## config.mk

```make
export PLATFORM = asap7
export DESIGN_NAME = unary_shift_accumulator
export DESIGN_NICKNAME = d
export VERILOG_FILES = /design/src/rtl/unary_mac_pkg.sv /design/src/rtl/unary_term_detector.sv /design/src/rtl/unary_shift_accumulator.sv
export SDC_FILE = /design/constraint.sdc
export NUM_CORES = 1
export LEC_CHECK = 0
export BUFFER_PORTS_ARGS = -buffer_cell BUFx2_ASAP7_75t_R
export CORE_UTILIZATION = 53
export CORNER = BC
export CTS_BUF_LIST = BUFx16f_ASAP7_75t_R
export CTS_CLUSTER_SIZE = 10
export DETAILED_ROUTE_END_ITERATION = 6
export PLACE_DENSITY = 0.86
export SYNTH_ARGS = -nofsm -noshare
export SYNTH_HDL_FRONTEND = slang
export SYNTH_SLANG_ARGS = --single-unit
```

## constraint.sdc

```tcl
# times in ps, capacitances in fF
create_clock -name clk -period 550 [get_ports clk]
set_input_delay 110 -clock clk [delete_from_list [all_inputs] [get_ports clk]]
set_output_delay 110 -clock clk [all_outputs]
set_load 0.5 [all_outputs]
```

## src/rtl/unary_mac_pkg.sv

```systemverilog
// Shared types and width helper for the unary multiply-accumulate datapath.
package unary_mac_pkg;

    typedef enum logic {
        ACCUM = 1'b0,
        HOLD  = 1'b1
    } acc_state_e;

    // Largest product is 2^(2*bin_bits); summing num_terms of them needs clog2 more bits plus one.
    function automatic int acc_bits_f(input int bin_bits, input int num_terms);
        return 2 * bin_bits + $clog2(num_terms) + 1;
    endfunction

endpackage

```

## src/rtl/unary_term_detector.sv

```systemverilog
// Finds the end of each unary product: a falling run, or a zero-product flag edge on an idle line.
module unary_term_detector (
    input  logic clk,
    input  logic reset_n,
    input  logic clear,
    input  logic in_unary,
    input  logic in_zero,
    output logic boundary
);

    logic prev_unary;
    logic prev_zero;

    always_ff @(posedge clk or negedge reset_n) begin
        if (!reset_n) begin
            prev_unary <= 1'b0;
            prev_zero  <= 1'b0;
        end else if (clear) begin
            prev_unary <= 1'b0;
            prev_zero  <= 1'b0;
        end else begin
            prev_unary <= in_unary;
            prev_zero  <= in_zero;
        end
    end

    // OR-ing the two causes makes a run end coincident with a zero edge count once.
    assign boundary = (prev_unary & ~in_unary)
                    | (in_zero & ~prev_zero & ~in_unary & ~prev_unary);

endmodule

```

## src/rtl/unary_shift_accumulator.sv

```systemverilog
// Sums NUM_TERMS serial unary products into a binary result held until downstream accepts it.
module unary_shift_accumulator
    import unary_mac_pkg::*;
#(
    parameter int BIN_BITS  = 4,
    parameter int NUM_TERMS = 4,
    localparam int ACC_BITS = acc_bits_f(BIN_BITS, NUM_TERMS)
) (
    input  logic                clk,
    input  logic                reset_n,
    input  logic                in_unary,
    input  logic                in_zero,
    input  logic                clear,
    input  logic                acc_ready,
    output logic [ACC_BITS-1:0] acc_out,
    output logic                acc_valid,
    output logic                overrun,
    output logic                sat
);

    localparam int TERM_W = $clog2(NUM_TERMS + 1);
    localparam logic [ACC_BITS-1:0] ACC_MAX  = {ACC_BITS{1'b1}};
    localparam logic [TERM_W-1:0]   LAST_IDX = TERM_W'(NUM_TERMS - 1);

    acc_state_e          state_q, state_d;
    logic [ACC_BITS-1:0] acc_q, acc_d;
    logic [TERM_W-1:0]   term_q, term_d;
    logic                ovr_q, ovr_d;
    logic                sat_q, sat_d;
    logic                boundary;

    unary_term_detector u_det (
        .clk      (clk),
        .reset_n  (reset_n),
        .clear    (clear),
        .in_unary (in_unary),
        .in_zero  (in_zero),
        .boundary (boundary)
    );

    always_ff @(posedge clk or negedge reset_n) begin
        if (!reset_n) begin
            state_q <= ACCUM;
            acc_q   <= '0;
            term_q  <= '0;
            ovr_q   <= 1'b0;
            sat_q   <= 1'b0;
        end else begin
            state_q <= state_d;
            acc_q   <= acc_d;
            term_q  <= term_d;
            ovr_q   <= ovr_d;
            sat_q   <= sat_d;
        end
    end

    always_comb begin
        state_d = state_q;
        acc_d   = acc_q;
        term_d  = term_q;
        ovr_d   = ovr_q;
        sat_d   = sat_q;
        if (clear) begin
            state_d = ACCUM;
            acc_d   = '0;
            term_d  = '0;
            ovr_d   = 1'b0;
            sat_d   = 1'b0;
        end else begin
            case (state_q)
                ACCUM: begin
                    if (in_unary) begin
                        if (acc_q == ACC_MAX) sat_d = 1'b1;
                        else                  acc_d = acc_q + 1'b1;
                    end
                    // A boundary always has in_unary low, so it never races the increment.
                    if (boundary) begin
                        term_d = term_q + 1'b1;
                        if (term_q == LAST_IDX) state_d = HOLD;
                    end
                end
                HOLD: begin
                    if (in_unary) ovr_d = 1'b1;
                    if (acc_ready) begin
                        state_d = ACCUM;
                        acc_d   = '0;
                        term_d  = '0;
                    end
                end
                default: state_d = ACCUM;
            endcase
        end
    end

    assign acc_out   = acc_q;
    assign acc_valid = (state_q == HOLD);
    assign overrun   = ovr_q;
    assign sat       = sat_q;

endmodule

```

==> results of run 1 <==
==> flip-flops by register name, summed over array words and instances, names as in the netlist <==
signal            count
acc_out              11
term_q                3
acc_valid             1
overrun               1
sat                   1
u_det.prev_unary      1
u_det.prev_zero       1
==> final timing paths <==
path                                               from                       to  slack (ps)  depth (start not counted)
worst max-delay path                acc_valid$_DFF_PN0_                acc_valid         300                          2
worst min-delay path            acc_out[10]$_DFFE_PN0P_  acc_out[10]$_DFFE_PN0P_          47                          1
worst max register to register   acc_out[0]$_DFFE_PN0P_          sat$_DFFE_PN0P_         326                          4
worst min register to register  acc_out[10]$_DFFE_PN0P_  acc_out[10]$_DFFE_PN0P_          47                          1
max in group asynchronous                       reset_n   acc_out[2]$_DFFE_PN0P_         447                          1
min in group asynchronous                       reset_n   acc_out[8]$_DFFE_PN0P_          90                          1
==> logic make-up after synthesis <==
logic type / after synthesis / share of synthesized area (%)
xor gates and xnor gates: 1 / 0.9434
DFF: 19 / 42.37
other: 1 / 0.2573
AOI/OAI and AO/OA: 36 / 25.99
and+or+nand+nor: 39 / 22.81
buffers and inverters: 24 / 7.633
==> routing by layer <==
metal,vias to the layer above,global-route usage (%),part of all wire [%]
M7,-,0,0
M6,0,0,0
M5,0,1.804,1.9
M4,15,2.544,10
M3,87,14.04,51
M2,732,16.09,37
M1,474,-,-
==> cells in the final DEF, fill, tap and decap left out, drive strengths merged, types with 2 or more instances in the layout <==
cell | netlist | routed
AO221 | 6 | 6
AO21 | 11 | 11
AND4 | 5 | 5
OAI21 | 4 | 4
DFFASRHQN | 19 | 19
OR2 | 4 | 4
TIEHI | 1 | 19
OR5 | 2 | 2
INV | 18 | 19
OR3 | 7 | 7
AOI21 | 4 | 4
BUF | 6 | 22
OA211 | 2 | 2
NOR2 | 8 | 8
NAND2 | 4 | 4
AND3 | 2 | 2
AND2 | 5 | 5
AO32 | 4 | 4
==> stage by stage <==
step / area, µm² / hold WS (ps)
2_1_floorplan: 17.79 / 43.71
3_3_place_gp: 19.83 / 46.82
3_5_place_dp: 19.83 / 47.34
4_1_cts: 20.83 / 47.49
5_1_grt: 20.83 / 48.71
6_report: 20.83 / 46.97
==> power by group <==
part           total (mW)  internal, mW  switching [mW]
sequential         0.0339        0.0322         0.00174
clock              0.0706        0.0502          0.0205
combinational      0.0138       0.00530         0.00849
total               0.118        0.0876          0.0307
==> layout make-up <==
class	count	area share (%)
Inverter	18	3.779
Tie cell	19	3.989
Clock inverter	1	0.2099
Sequential cell	19	34.57
Multi-Input combinational cell	76	40.59
Clock buffer	3	4.619
Tap cell	40	5.598
Timing Repair Buffer	19	6.648
==> results_dict.tcl, run 1 <==
set metrics [dict create \
    status "completed" \
    drive_above_1_share_pct 29.03 \
    wirelength_m2_um 115 \
    total_power_mw 0.1183 \
    fin_crit_sh_pct 45.47 \
    crit_chain "INVx1 > BUFx2" \
    globalplace.congestion 0.5373 \
    cts_hold_buf 0 \
    synth_flop_cell "DFFASRHQNx1" \
    seqCellArea_um2 7.203 \
    setup_viol 0 \
    max_stage_delay_ps 65 \
    yosys_warnings 1 \
    yosysTopAreaCell "DFFASRHQNx1" \
    rsz0062_at_grt "no" \
    final_cell_count_no_fill 195 \
    num_rows 20 \
    worstPathMaxFanout 10 \
    dpl.hpwl_um 233.2 \
    cp-start-kind "register" \
    endpoint_kind "output port" \
    ant_nets 0 \
    crit_type "reg -> out" \
    worst_ir_drop_vdd_uv 3852 \
    path_buf_inv 2 \
    wl_m3_um 160 \
    grt_usage_pct 7.042 \
    synth_area_leaders "DFFASRHQNx1 42%, AO221x1 5.1%, INVx1 4.6%" \
    drt_wl_total_um 315 \
    htree_levels 1 \
    n_antenna_cell 0 \
    required_ps 440 \
    cts_buffers 3 \
    grt_max_degree 20 \
    max_slew_margin_pct 76.95 \
    cts_resized 0 \
    syn_area_um2 17.00 \
    yosysSeqAreaShare_pct 42.37 \
    fillerInstances 153 \
    hold_viol 0 \
    cts_buffer_depth 2 \
    die-area_um2 58.72 \
    finalSetupTns_ps 0 \
    final_util_pct 68.70 \
    die_w_um 7.663 \
    ys_ff_latch 19 \
    p_per_area_mw_per_mm2 5679 \
    insertion_delay_ps 29 \
    dr_wl_m4_um 33 \
    syn_to_final_growth_pct 22.56 \
    crit_family "flip-flops" \
    cpMaxStageDelayCell "DFFASRHQNx1" \
    final-max-slew-violation-count 0 \
    grt_overflow 0 \
    cts-root-buf "BUFx16f" \
    dp_slack_ps 300.9 \
    cts.sink_count 19 \
    timing.max_cap.violations 0 \
    synthArstFlopShare_pct 100.0 \
    drt_iter0_drc 49 \
    avgSynthCellArea_um2 0.1417 \
    leakagePower_nw 10.00 \
    final_nets 162 \
    worst_hold_path_type "reg -> reg" \
    tightest_slew_ps 73.77 \
    fmax_mhz 3999 \
    fin_ws_ps 299.9 \
    multi_input_area_um2 8.456 \
    wire_per_inst_um 1.615 \
    initial_core_util_pct 56.06 \
    cp.arrival_ps 140 \
    place_inst 191 \
    synth_cell_type_count 31 \
    first_global_vias 1239 \
    cts.clk_slew.worst_paths_ps 8 \
    cts_tree "done" \
    synth_commonest_cells "19 x DFFASRHQNx1, 18 x INVx1, 8 x NOR2x1, 6 x AO21x1, 6 x AO221x1" \
    drc_errors 0 \
    via_count 1308 \
    design.core.area_um2 30.33 \
    io_buffers 19 \
    timing.final.crit_period_ps 250.1 \
    synth_most_common_cell "DFFASRHQNx1" \
    drt_first_pass_iters 2 \
    die_height_um 7.663 \
    cts_setup_buffers 0 \
    skew_ps 1.998 \
    vias_per_cell 6.708 \
    io_pins 20 \
    syn_inst 120 \
    yosysTopAreaCellShare_pct 42.37 \
    grt_pass1_wl_um 541 \
]
(Power assumes the default switching activity.)
==> run 2: changes to the inputs <==
clock period = 255 ps   (was 550 ps; I/O delays follow)
==> run 2 against run 1 <==
  * Total power rose by 110%
  * Final cell count did not move
  * Combinational power rose by 110%
  * Final area did not move
  * Worst hold slack got worse by 16 ps
  * Clock-buffer cell count did not move
  * Sequential power rose by 120%
  * First-iteration DRC count fell by 45%
  * Critical path depth rose by 2
  * Flip-flop and latch count did not move
  * Highest routed layer unchanged
==> results_dict.tcl, run 2 (synthesized netlist as in run 1, its figures left out) <==
set metrics [dict create \
    num_rows 20 \
    timing.final.crit_period_ps 215.2 \
    htree_levels 1 \
    vias_per_cell 6.523 \
    fillerInstances 157 \
    fin_ws_ps 39.82 \
    cp-start-kind "register" \
    drt_iter0_drc 27 \
    crit_type "reg -> reg" \
    final-max-slew-violation-count 0 \
    worst_hold_path_type "in -> async" \
    crit_path_frequent_cell "OR5x1" \
    fin_crit_sh_pct 84.39 \
    cp-startpoint "acc_out[0]$_DFFE_PN0P_" \
    rr_startpoint "acc_out[0]$_DFFE_PN0P_" \
    crit_end "sat$_DFFE_PN0P_" \
    wire_per_inst_um 1.579 \
    syn_to_final_growth_pct 22.56 \
    io_buffers 19 \
    cpMaxStageDelayCell "OR5x1" \
    whs_ps 30.58 \
    worst_ir_drop_vdd_uv 7548 \
    crit_family "simple AND/OR/NAND/NOR gates" \
    drive_above_1_share_pct 29.03 \
    cts_buffers 3 \
    rr_endpoint "sat$_DFFE_PN0P_" \
    netSwitchingFraction_pct 25.68 \
    max_stage_delay_ps 63 \
    dp_slack_ps 43.56 \
    skew_ps 1.136 \
    cts_setup_buffers 0 \
    largest_register_ffs 11 \
    cts_hold_buf 0 \
    grt_pass1_wl_um 517 \
    timing.max_cap.violations 0 \
    required_ps 269 \
    r2r_cells 4 \
    grt_usage_pct 6.842 \
    drc_errors 0 \
    placed_area_um2 19.83 \
    cts_resized 0 \
    grt_overflow 0 \
    ant_nets 0 \
    design.core.area_um2 30.33 \
    rsz0062_at_grt "no" \
    endpoint_kind "register" \
    globalplace.congestion 0.5290 \
    cts_buffer_depth 2 \
    drt_first_pass_iters 2 \
    final_cell_mix "19 x INVx1, 19 x DFFASRHQNx1, 19 x TIEHIx1, 19 x BUFx2, 8 x NOR2x1" \
    path_buf_inv 0 \
    cts.sink_count 19 \
    hold_viol 0 \
    tightest_slew_ps 71.25 \
    dpl.hpwl_um 231.6 \
    io_pins 20 \
    insertion_delay_ps 28 \
    internal_power_mw 0.1890 \
    reg2reg_slack_ps 40 \
    cts_tree "done" \
    clockPowerShare_pct 59.6 \
    combPwrFrac_pct 11.6 \
    total_power_mw 0.2543 \
    status "completed" \
    final_nets 162 \
    n_antenna_cell 0 \
    initial_core_util_pct 56.06 \
    p_seq_share_pct 28.7 \
    crit_chain "OR5x1 > OR5x1 > OA21x2 > NOR2x1" \
    grt_max_degree 20 \
    die_w_um 7.663 \
    leakagePower_nw 10.00 \
    worstPathMaxFanout 10 \
    die_height_um 7.663 \
    worstSetupPathDepth 4 \
    fin_area_um2 20.83 \
    die-area_um2 58.72 \
    first_global_vias 1184 \
    p_switching_mw 0.06532 \
    fmax_mhz 4647 \
    finalSetupTns_ps 0 \
    cts.clk_slew.worst_paths_ps 8 \
    cts-root-buf "BUFx16f" \
    drt_wl_total_um 308 \
    p_per_area_mw_per_mm2 12210 \
    max_slew_margin_pct 77.73 \
    setup_viol 0 \
    via_count 1272 \
    cp.arrival_ps 229 \
]
[run 2: routing by layer]
| metal | wire (µm) | part of all wire (%) | global-route usage (%) |
|---|---|---|---|
| M2 | 114 | 37 | 14.75 |
| M3 | 155 | 50 | 14.26 |
| M4 | 29 | 9.4 | 2.191 |
| M5 | 9 | 2.9 | 2.165 |
| M6 | 0 | 0 | 0 |
| M7 | 0 | 0 | 0 |
[run 2: per-stage QoR]
step                      cells  util [%]
after CTS                   195     68.70
after global placement      191     65.38
after global routing        195     68.70
after floorplan             138         -
after detailed placement    191     65.38
final                       195     68.70
[run 2: how the worst min path moves through the flow]
stage / start / to / slack [ps] / cells after the start
after floorplan: reset_n / acc_out[0]$_DFFE_PN0P_ / 34 / 0
after global placement: acc_out[10]$_DFFE_PN0P_ / acc_out[10]$_DFFE_PN0P_ / 46 / 1
after detailed placement: acc_out[10]$_DFFE_PN0P_ / acc_out[10]$_DFFE_PN0P_ / 47 / 1
after CTS: reset_n / acc_valid$_DFF_PN0_ / 31 / 1
after global routing: reset_n / term_q[1]$_DFFE_PN0P_ / 32 / 1
final: reset_n / acc_valid$_DFF_PN0_ / 31 / 1
[run 2: power by group through the flow]
stage / combinational [mW] / sequential, mW / clock, mW
after floorplan: 0.0225 / 0.0736 / 0
after global placement: 0.0288 / 0.0738 / 0
after detailed placement: 0.0292 / 0.0740 / 0
after CTS: 0.0294 / 0.0730 / 0.152
after global routing: 0.0311 / 0.0732 / 0.155
final: 0.0296 / 0.0730 / 0.152
[run 2: cell type report]
cell class / count / area [µm²] / area share (%)
multi-input cells: 76 / 8.456 / 40.59
flip-flops and latches: 19 / 7.203 / 34.57
repair buffers: 19 / 1.385 / 6.648
well taps: 40 / 1.166 / 5.598
clock buffers: 3 / 0.9623 / 4.619
tie cells: 19 / 0.8311 / 3.989
inverters: 18 / 0.7873 / 3.779
clock inverters: 1 / 0.04374 / 0.2099
